==> config.mk <==
export PLATFORM = ihp-sg13g2
export DESIGN_NAME = nibble_packer
export DESIGN_NICKNAME = d
export VERILOG_FILES = /design/src/rtl/nibble_packer.sv
export SDC_FILE = /design/constraint.sdc
export NUM_CORES = 1
export LEC_CHECK = 0
export BUFFER_PORTS_ARGS = -buffer_cell sg13g2_buf_2
export CORE_ASPECT_RATIO = 1.5
export CORE_MARGIN = 30
export CORE_UTILIZATION = 30
export DETAILED_ROUTE_END_ITERATION = 10
export GPL_TIMING_DRIVEN = 1
export PLACE_DENSITY_LB_ADDON = 0.2
export SLEW_MARGIN = 15
export SYNTH_ARGS = -nofsm -noshare
export SYNTH_HDL_FRONTEND = slang
export SYNTH_SLANG_ARGS = --single-unit
==> constraint.sdc <==
create_clock -name clk -period 1.7 [get_ports clk]
set_input_delay 0.17 -clock clk [delete_from_list [all_inputs] [get_ports clk]]
set_output_delay 0.17 -clock clk [all_outputs]
set_load 0.05 [all_outputs]
==> src/rtl/nibble_packer.sv <==
// nibble_packer: packs nibbles into bytes through a small FIFO; NIBPACK_PARITY_EN adds byte_par
module nibble_packer #(
  parameter int         DEPTH = 4,
  parameter logic [3:0] PAD   = 4'h0
) (
  input  logic                     clk,
  input  logic                     rst,
  input  logic                     nib_vld,
  input  logic [3:0]               nib,
  input  logic                     flush,
  output logic                     byte_vld,
  output logic [7:0]               byte_data,
  input  logic                     byte_rdy,
  output logic                     full,
  output logic [$clog2(DEPTH):0]   level,
  output logic                     ovf,
`ifdef NIBPACK_PARITY_EN
  output logic                     byte_par,
`endif
  input  logic                     ovf_clr
);
  localparam int AW = $clog2(DEPTH);
  localparam int LW = AW + 1;
`ifdef NIBPACK_PARITY_EN
  localparam int EW = 9;
`else
  localparam int EW = 8;
`endif
  typedef enum logic {IDLE, HALF} state_t;
  state_t state, state_nx;
  logic [3:0] hold;
  logic push, hold_ld, pop, push_ok;
  logic [7:0] push_byte;
  logic [EW-1:0] mem [DEPTH];
  logic [EW-1:0] wr_ent, head;
  logic [AW-1:0] wptr, rptr;
  // pack state register
  always_ff @(posedge clk or posedge rst)
    if (rst) state <= IDLE;
    else state <= state_nx;
  // pack next state: a flush or a second nibble always returns to IDLE
  always_comb
    state_nx = (state == IDLE) ? ((nib_vld & ~flush) ? HALF : IDLE)
                               : ((nib_vld | flush) ? IDLE : HALF);
  // pack outputs: push request, byte to push and hold-register load
  always_comb begin
    push      = nib_vld ? (state == HALF || flush) : (state == HALF && flush);
    hold_ld   = state == IDLE && nib_vld && !flush;
    push_byte = (state == HALF) ? {nib_vld ? nib : PAD, hold} : {PAD, nib};
  end
  // low nibble waiting for its partner
  always_ff @(posedge clk or posedge rst)
    if (rst) hold <= 4'h0;
    else if (hold_ld) hold <= nib;
  assign byte_vld = level != '0;
  assign full     = level == LW'(DEPTH);
  assign pop      = byte_vld & byte_rdy;
  assign push_ok  = push & (~full | pop);
`ifdef NIBPACK_PARITY_EN
  assign wr_ent   = {^push_byte, push_byte};
  assign byte_par = byte_vld & head[8];
`else
  assign wr_ent   = push_byte;
`endif
  assign head      = mem[rptr];
  assign byte_data = byte_vld ? head[7:0] : 8'h00;
  // storage array; contents are only observed through byte_vld-masked outputs
  always_ff @(posedge clk)
    if (push_ok && !rst) mem[wptr] <= wr_ent;
  // pointers wrap naturally since DEPTH is a power of two
  always_ff @(posedge clk or posedge rst)
    if (rst) begin
      wptr  <= '0;
      rptr  <= '0;
      level <= '0;
    end else begin
      if (push_ok) wptr <= wptr + 1'b1;
      if (pop) rptr <= rptr + 1'b1;
      level <= level + LW'(push_ok) - LW'(pop);
    end
  // sticky overflow; a new drop outranks a clear in the same cycle
  always_ff @(posedge clk or posedge rst)
    if (rst) ovf <= 1'b0;
    else if (push & ~push_ok) ovf <= 1'b1;
    else if (ovf_clr) ovf <= 1'b0;
endmodule

== Word level (Yosys, flattened, before mapping) ==
Memories as Yosys holds them, arrays and structs flattened.
Cells that the tools add are included.

* Flip-flop bits (word level): 13
* RAM bits: 32
* Word-level logic and storage cells: 42
* Memories kept: 1

{| class="wikitable"
|+ Memories
! name !! words !! width !! read ports !! clocked after Yosys merged registers in !! wr ports !! RTL line !! RTL
|-
| mem || 4 || 8 || 1 || 0 || 1 || 34 || <nowiki>logic [EW-1:0] mem [DEPTH];</nowiki>
|}

* Reduce and logical (&&, ||, !) cells: 9
* Equal/unequal tests: 1
* $add $sub $neg: 4
* Mux-type cells: 11
* Bitwise operators: 10

{| class="wikitable"
|+ Operators by type and width
! operator !! count
|-
| 8-bit two-way mux || 2
|-
| 1-bit two-way mux || 8
|-
| 2-bit by 1-bit adder with 2-bit output (second input constant) || 2
|-
| 1-bit AND || 4
|-
| 1-bit logical AND || 4
|-
| 4-bit two-way mux || 1
|-
| 1-bit NOT || 4
|-
| 3-bit by 1-bit adder with 3-bit output || 1
|-
| 3-bit == test (second input constant) || 1
|-
| 3-bit nonzero test || 1
|-
| 3-bit by 1-bit subtractor with 3-bit output || 1
|-
| 1-bit zero test || 2
|-
| 1-bit bitwise OR || 2
|-
| 2-bit nonzero test || 1
|-
| 1-bit logical OR || 1
|}

== Longest topological paths before layout ==
Gate-level depths: netlist (run 1).

* Word-level depth: 7
* Depth in mapped cells: 6
* Gate-level depth less buffers: 4

== Worst setup path before layout (run 1) ==
OpenSTA, ideal clock, no wires.

* Path kind: reg-to-reg
* From: reg level[0]
* To: reg rptr[1]
* Path buffers: 1
* Clock period less this slack: 1.209 ns
* Stages on the path, launching flop included: 6
* Setup time: 0.129 ns
* Slack: 0.491 ns
* Required time: 1.571 ns
* Arrival time: 1.080 ns
* Path through: dfrbpq_1 > buf_16 > nor3_2 > inv_1 > nand3_1 > xnor2_1

* Word-level cells in the longest chain between the ends: 2

{| class="wikitable"
|+ Ends and longest elaborated chain
! what !! RTL line !! RTL
|-
| from (decl) || 15 || <nowiki>output logic [$clog2(DEPTH):0] level,</nowiki>
|-
| from (signal assigned) || 79 || <nowiki>level <= level + LW'(push_ok) - LW'(pop);</nowiki>
|-
| 3-bit nonzero test || 55 || <nowiki>assign byte_vld = level != '0;</nowiki>
|-
| via byte_vld || 11 || <nowiki>output logic byte_vld,</nowiki>
|-
| 1-bit AND || 57 || <nowiki>assign pop = byte_vld & byte_rdy;</nowiki>
|-
| to (signal assigned) || 78 || <nowiki>if (pop) rptr <= rptr + 1'b1;</nowiki>
|-
| to (decl) || 36 || <nowiki>logic [AW-1:0] wptr, rptr;</nowiki>
|}

The timed path passes the listed nets, and every way through them passes these cells.
A chain may end at the register's enable or synchronous reset.

== Worst setup path after layout (run 1) ==
* From: reg level[1]
* To: mem mem[1][7]

* Word-level cells in the longest chain between the ends: 7
* Elaborated cells on any way between the ends: 9
* Those cells by class: 1 x eq/ne; 2 x mux; 4 x bitwise; 2 x reduce/logical

{| class="wikitable"
|+ Ends and longest elaborated chain
! what !! RTL line !! RTL
|-
| 3-bit nonzero test / 3-bit == test (equally long branches) || 55, 56 ||
|-
| 1-bit AND / 1-bit NOT (equally long branches) || 57, 58 ||
|-
| 1-bit bitwise OR * || 58 || <nowiki>assign push_ok = push & (~full | pop);</nowiki>
|-
| 1-bit AND * || 58 ||
|-
| 1-bit logical AND * || 69 || <nowiki>if (push_ok && !rst) mem[wptr] <= wr_ent;</nowiki>
|-
| 1-bit two-way mux * || 69 ||
|-
| 1-bit two-way mux (implied by the code) * || 69 ||
|-
| to (decl) || 34 ||
|}

Mark *: on every way between the ends. The rest lies on a longest branch, timed or not.

==> parameters.txt, run 1 <==
Parameter                              Value

Min path
  Type of the most critical hold path ... in -> reg
  Hold_sp ... flush

Worst setup path
  Arrival time at the worst endpoint ... 1.50 ns
  Count of buffer and inverter cells on the critical path ... 0
  Largest incremental delay on the critical path ... 0.61 ns
  Kind of critical path ... reg -> reg
  Crit path max fanout ... 8
  Slowest stage cell on the critical path ... nand4_1
  CP top delay family ... simple AND/OR/NAND/NOR gates
  Sort of element at the end of the critical path ... register
  Critical Path, Cell by Cell ... nor2_2, nand3b_1, nand4_1, mux2_1
  Start point of the critical path ... level[1]
  Kind of launch point of the worst setup path ... register
  CP required ... 1.75 ns
  Origin of the critical flop-to-flop path ... level[1]

Yosys
  Number of library cell types mapped by synthesis ... 32
  Gate count of the mapped netlist ... 170
  Area of the mapped netlist ... 4090 um2
  Flip-flop and latch count after synthesis ... 45
  Average cell area after synthesis ... 24.1 um2
  Sequential cell area fraction in the yosys report ... 53.9%
  Synth Warn # ... 1

Floorplan
  # rows ... 37
  Num ports ... 24
  Tapcells inserted ... 0
  Starting Density ... 30.8%
  Die W ... 155 um
  Placeable core region ... 13,300 um2
  Die outline area ... 31,500 um2
  Floorplan die height ... 203 um

Outcome
  Status ... finished, final reports clean

Pwr
  LEAKAGE ... 560 nW
  Overall Power ... 0.00397 W
  Net switching share of the total power ... 25.6%
  Power density over cell area ... 854 nW/um2
  Power spent charging and discharging nets ... 0.00102 W
  Largest vdd supply drop ... 0.00350 V
  Cell internal power dissipation ... 0.00296 W
  Part of the total power dissipated in sequential elements ... 53.3%
  Combinational share of power ... 29.9%
  Clock power frac ... 16.8%

Global route
  Largest net degree at the start of global routing ... 9
  Initial antenna violation count ... 0
  Vias in the first global route ... 1,525
  Gr usage total ... 3.23%
  Global-route wire length before repair ... 10,800 um
  Global-route congestion overflow total ... 0

Layout
  Commonest non-fill, non-tap cells in the layout ... dfrbpq_1, mux2_1, tiehi, buf_2, nor2b_1
  Antenna cells ... 0
  Filler cell count in the final layout ... 860
  Final design utilization ... 35.0%
  Most common library cell in the layout ignoring fill and taps ... dfrbpq_1
  Area growth, synth to finish ... 13.7%
  Net count reported at finish ... 245
  Share of layout cells above drive strength 1 ... 16.5%
  Post-layout instance area ... 4650 um2

STA
  Final setup viols ... 0
  Fraction of the cycle the final worst path needs ... 85.4%
  Unrepaired setup endpoints after global routing ... false
  Max-fanout violation count ... 0
  Post-Route Setup TNS ... 0 ns
  Highest achievable clock rate ... 689 MHz
  Maximum clock skew at final layout ... 0.00465 ns
  Min Clock Period, post-route ... 1.45 ns
  Worst slew margin relative to its limit ... 71.8%
  Total count of max-transition violations in the final report ... 0
  Transition time of the tightest slew-check pin ... 0.707 ns
  Number of hold-slack violations in the final timing report ... 0

Routing
  Number of nets with antenna violations after detailed routing ... 0
  Starting DRC count in detailed routing ... 74
  Detail Route Metal3 WL ... 3160 um
  Total detailed-routing wirelength ... 6980 um
  Routed wirelength normalized by instance count ... 29.6 um
  Metal2 Routed Length ... 3730 um
  Via count normalized by instance count ... 5.69
  Metal4 routed WL ... 84 um
  Count of TritonRoute iterations in the first routing pass ... 4
  Number of vias after detailed routing ... 1,344
  Highest Signal Layer ... Metal4
  Residual DRC count ... 0

Place
  Buffers on Ports ... 23
  Post-DP HPWL ... 5290 um
  Placed inst area ... 4420 um2
  Final weighted congestion in routability-driven placement ... 0.506

Clock tree
  Clock transition at the register clock pins on the worst setup and hold paths after CTS ... 0.03 ns
  Worst-Skew Late Latency ... 0.17 ns
  Number of H-tree levels ... 3
  Hold-fix buffers, CTS ... 0
  Cts bufs inserted ... 9
  Number of setup buffers added after CTS ... 0
  Cells resized by post-CTS repair ... 0
  Clock Root Buffer ... buf_8
  Clock tree from TritonCTS ... built
  Clock tree sinks ... 45
  Maximum buffer depth of the clock tree ... 2

Flow run
  Max Cap Violations ... 0
cell families after synthesis:
logic type,after synthesis,synth area share [%]
AND/OR/NAND/NOR,46,11.0
AO/OA/AOI/OAI,10,2.84
other,1,0.177
flip-flops,45,53.9
buffers and inverters,14,4.79
multiplexers,48,25.2
XOR/XNOR,6,2.13
sequential cells by signal, indices dropped and copies added (netlist names):
signal and flops:
ovf 1, state 1, wptr 2, hold 4, rptr 2, level 3
mem 32
path summary, 6_finish.rpt:
path,cells after the start,to,slack (ns)
worst max register to register,4,mem[1][7],0.25
min in group asynchronous,2,level[0],0.33
max in group asynchronous,3,rptr[0],1.07
worst min register to register,1,wptr[1],0.31
worst min-delay path,2,state,0.15
worst max-delay path,4,mem[1][7],0.25
per-layer routing:
metal / GRT usage, % / vias to the layer above
Metal3: 5.20 / 11
Metal4: 0.0988 / 0
Metal2: 7.88 / 583
Metal5: 0 / -
Metal1: - / 750
power groups by stage:
stage               combinational, W  clock (W)  sequential (W)
floorplan                   0.000992          0         0.00210
global placement             0.00121          0         0.00214
detailed placement           0.00121          0         0.00214
CTS                          0.00122   0.000683         0.00213
global route                 0.00129   0.000722         0.00215
finish                       0.00119   0.000669         0.00212
stage by stage:
stage | worst slack [ns] | instances | hold slack [ns]
after floorplan | 0.491 | 201 | 0.226
after global placement | 0.234 | 224 | 0.304
after detailed placement | 0.222 | 224 | 0.304
after CTS | 0.205 | 236 | 0.144
after global routing | 0.0769 | 236 | 0.151
final | 0.249 | 236 | 0.152
area by class of cell:
class                           instances  area (um2)  share of cell area (%)
Clock buffer                            9         212                    4.56
Inverter                                5        27.2                   0.585
Tie cell                               32         232                    4.99
Timing Repair Buffer                   32         276                    5.93
Sequential cell                        45        2200                    47.4
Clock inverter                          3        16.3                   0.351
Multi-Input combinational cell        110        1680                    36.2
cell usage after synthesis, drive strengths merged:
cell type | instances | area share (%)
mux4 | 8 | 7.5
and4 | 2 | 0.71
or2 | 2 | 0.49
nand3b | 3 | 0.93
nor3 | 3 | 0.84
buf | 9 | 4.1
a21o | 2 | 0.62
and2 | 7 | 1.6
xnor2 | 6 | 2.1
tiehi | 1 | 0.18
nor4 | 1 | 0.27
a221oi | 2 | 0.71
mux2 | 40 | 18
nand3 | 4 | 0.89
nand2 | 5 | 0.89
or3 | 1 | 0.31
nor2b | 11 | 2.4
nand4 | 2 | 0.53
nor2 | 5 | 1.2
dfrbpq | 45 | 54
a21oi | 3 | 0.80
inv | 5 | 0.67
a22oi | 1 | 0.27
o21ai | 2 | 0.44
(Power assumes the default switching activity.)
==> run 2: changes to the inputs <==
--- a/config.mk
+++ b/config.mk
@@ -12,6 +12,7 @@
 export DETAILED_ROUTE_END_ITERATION = 10
 export GPL_TIMING_DRIVEN = 1
 export PLACE_DENSITY_LB_ADDON = 0.2
+export REMOVE_ABC_BUFFERS = 1
 export SLEW_MARGIN = 15
 export SYNTH_ARGS = -nofsm -noshare
 export SYNTH_HDL_FRONTEND = slang
==> run 2 against run 1 <==
Compared with the run above: sequential power barely moved; via count rose by 2.8%; cell count rose by 0.42%; design area rose by 0.16%; core utilization rose by 0.055 points; wire length rose by 0.62%; total power fell by 0.18%; fmax rose by 2.0%; clock skew fell by 0.0016 ns; first-iteration DRC count fell by 41%; sequential cell count did not move; hold slack improved by 0.00062 ns.
==> parameters.txt, run 2 (synthesis results as in run 1) <==
Parameter                              Value

Routing
  Count of TritonRoute iterations in the first routing pass ... 4 (unchanged)
  Detail Route Metal3 WL ... 3040 um (-4.1%)
  Metal4 routed WL ... 55 um (-35%)
  Number of nets with antenna violations after detailed routing ... 0 (unchanged)
  Via count normalized by instance count ... 5.83 (+2.3%)
  Metal2 Routed Length ... 3930 um (+5.4%)
  Residual DRC count ... 0 (unchanged)
  Number of vias after detailed routing ... 1,381 (+2.8%)
  Routed wirelength normalized by instance count ... 29.6 um (+0.19%)
  Total detailed-routing wirelength ... 7020 um (+0.62%)
  Starting DRC count in detailed routing ... 44 (-41%)
  Highest Signal Layer ... Metal4

Clock tree
  Clock tree sinks ... 45 (unchanged)
  Maximum buffer depth of the clock tree ... 2 (unchanged)
  Clock transition at the register clock pins on the worst setup and hold paths after CTS ... 0.03 ns (about the same)
  Number of setup buffers added after CTS ... 0 (unchanged)
  Number of H-tree levels ... 3 (unchanged)
  Clock Root Buffer ... buf_8
  Cts bufs inserted ... 9 (unchanged)
  Hold-fix buffers, CTS ... 0 (unchanged)
  Cells resized by post-CTS repair ... 0 (unchanged)
  Clock tree from TritonCTS ... built
  Worst-Skew Late Latency ... 0.18 ns (about the same)

Place
  Post-DP HPWL ... 5370 um (+1.6%)
  Minimum setup slack after placement ... 0.201 ns (-0.0213 ns)
  Buffers on Ports ... 23 (unchanged)
  Final weighted congestion in routability-driven placement ... 0.506 (about the same)

Layout
  Biggest register ... mem
  Most common library cell in the layout ignoring fill and taps ... dfrbpq_1
  Antenna cells ... 0 (unchanged)
  Net count reported at finish ... 246 (+0.41%)
  Share of layout cells above drive strength 1 ... 16.5% (-0.070 points)
  Register area ... 2200 um2 (unchanged)
  Top flop regs ... mem (32), hold (4), level (3)
  Area growth, synth to finish ... 13.9%
  Commonest non-fill, non-tap cells in the layout ... dfrbpq_1, mux2_1, tiehi, buf_2, nor2b_1
  Filler cell count in the final layout ... 859 (-0.12%)
  Flip-flop count of the largest register, all copies and words added ... 32 (unchanged)
  Multi-input logic area ... 1680 um2 (unchanged)

Pwr
  Largest vdd supply drop ... 0.00660 V (+89%)
  LEAKAGE ... 559 nW (-0.12%)
  Power density over cell area ... 851 nW/um2 (-0.34%)

STA
  Total count of max-transition violations in the final report ... 0 (unchanged)
  Final setup viols ... 0 (unchanged)
  Number of hold-slack violations in the final timing report ... 0 (unchanged)
  Worst slew margin relative to its limit ... 70.4% (-1.4 points)
  Max-fanout violation count ... 0 (unchanged)
  Unrepaired setup endpoints after global routing ... false
  Post-layout worst setup margin ... 0.278 ns (+0.0289 ns)
  Transition time of the tightest slew-check pin ... 0.743 ns (+0.0362 ns)
  Post-Route Setup TNS ... 0 ns (unchanged)
  Fraction of the cycle the final worst path needs ... 83.7% (-1.7 points)
  Maximum clock skew at final layout ... 0.00308 ns (-0.00157 ns)
  Highest achievable clock rate ... 703 MHz (+2.0%)
  Min Clock Period, post-route ... 1.42 ns (-0.0289 ns)

Global route
  Gr usage total ... 3.24% (+0.013 points)
  Vias in the first global route ... 1,530 (+0.33%)
  Initial antenna violation count ... 0 (unchanged)
  Global-route congestion overflow total ... 0 (unchanged)
  Global-route wire length before repair ... 10,800 um (unchanged)
  Largest net degree at the start of global routing ... 9 (unchanged)

Floorplan
  # rows ... 37 (unchanged)
  Num ports ... 24 (unchanged)
  Placeable core region ... 13,300 um2 (unchanged)
  Tapcells inserted ... 0 (unchanged)
  Die outline area ... 31,500 um2 (unchanged)
  Starting Density ... 30.8% (unchanged)
  Floorplan die height ... 203 um (unchanged)
  Die W ... 155 um (unchanged)

Min path
  Type of the most critical hold path ... in -> reg

Worst setup path
  Crit path max fanout ... 8 (unchanged)
  Sort of element at the end of the critical path ... register
  CP required ... 1.75 ns (about the same)
  Kind of critical path ... reg -> reg
  Arrival time at the worst endpoint ... 1.48 ns (-0.02 ns)
  Kind of launch point of the worst setup path ... register

Outcome
  Status ... finished, final reports clean

Flow run
  Max Cap Violations ... 0 (unchanged)
[run 2: critical path, cell delays in order, from the launching register on]
cell and delay (ns):
dfrbpq_1 0.22, nor2_2 0.06, nand3b_1 0.11, nand4_1 0.64, mux2_1 0.27
[run 2: per-stage QoR]
| step | hold WS [ns] | util (%) | instances | instance area, um2 | power (W) |
|---|---|---|---|---|---|
| floorplan | 0.226 | - | 192 | 4150 | 0.00301 |
| global placement | 0.304 | 33.3 | 225 | 4430 | 0.00335 |
| detailed placement | 0.310 | 33.3 | 225 | 4430 | 0.00335 |
| CTS | 0.148 | 35.1 | 237 | 4660 | 0.00403 |
| global route | 0.157 | 35.1 | 237 | 4660 | 0.00416 |
| finish | 0.152 | 35.1 | 237 | 4660 | 0.00397 |
[run 2: worst paths after layout]
path	from	end	slack, ns	depth (start not counted)
min in group asynchronous	rst	wptr[1]	0.32	2
max in group asynchronous	rst	hold[3]	1.02	3
hold / removal	flush	state	0.15	2
hold reg to reg	mem[2][7]	mem[2][7]	0.32	1
setup reg to reg	level[0]	mem[0][3]	0.28	4
setup / recovery	level[0]	mem[0][3]	0.28	4
[run 2: final cells by class]
| cell class | count | share of cell area [%] |
|---|---|---|
| tie cells | 32 | 4.98 |
| clock buffers | 9 | 4.56 |
| inverters | 5 | 0.584 |
| clock inverters | 3 | 0.350 |
| repair buffers | 33 | 6.07 |
| multi-input cells | 110 | 36.1 |
| flip-flops and latches | 45 | 47.3 |
[run 2: per-layer routing]
metal | track usage [%] | vias up
Metal5 | 0 | -
Metal4 | 0 | 0
Metal3 | 4.94 | 12
Metal2 | 8.36 | 614
Metal1 | - | 755
[run 2: power breakdown]
part	switching [W]	internal, W	total [W]
logic	0.000576	0.000616	0.00119
clock network	0.000271	0.000394	0.000665
registers	0.000160	0.00195	0.00211
total	0.00101	0.00296	0.00397
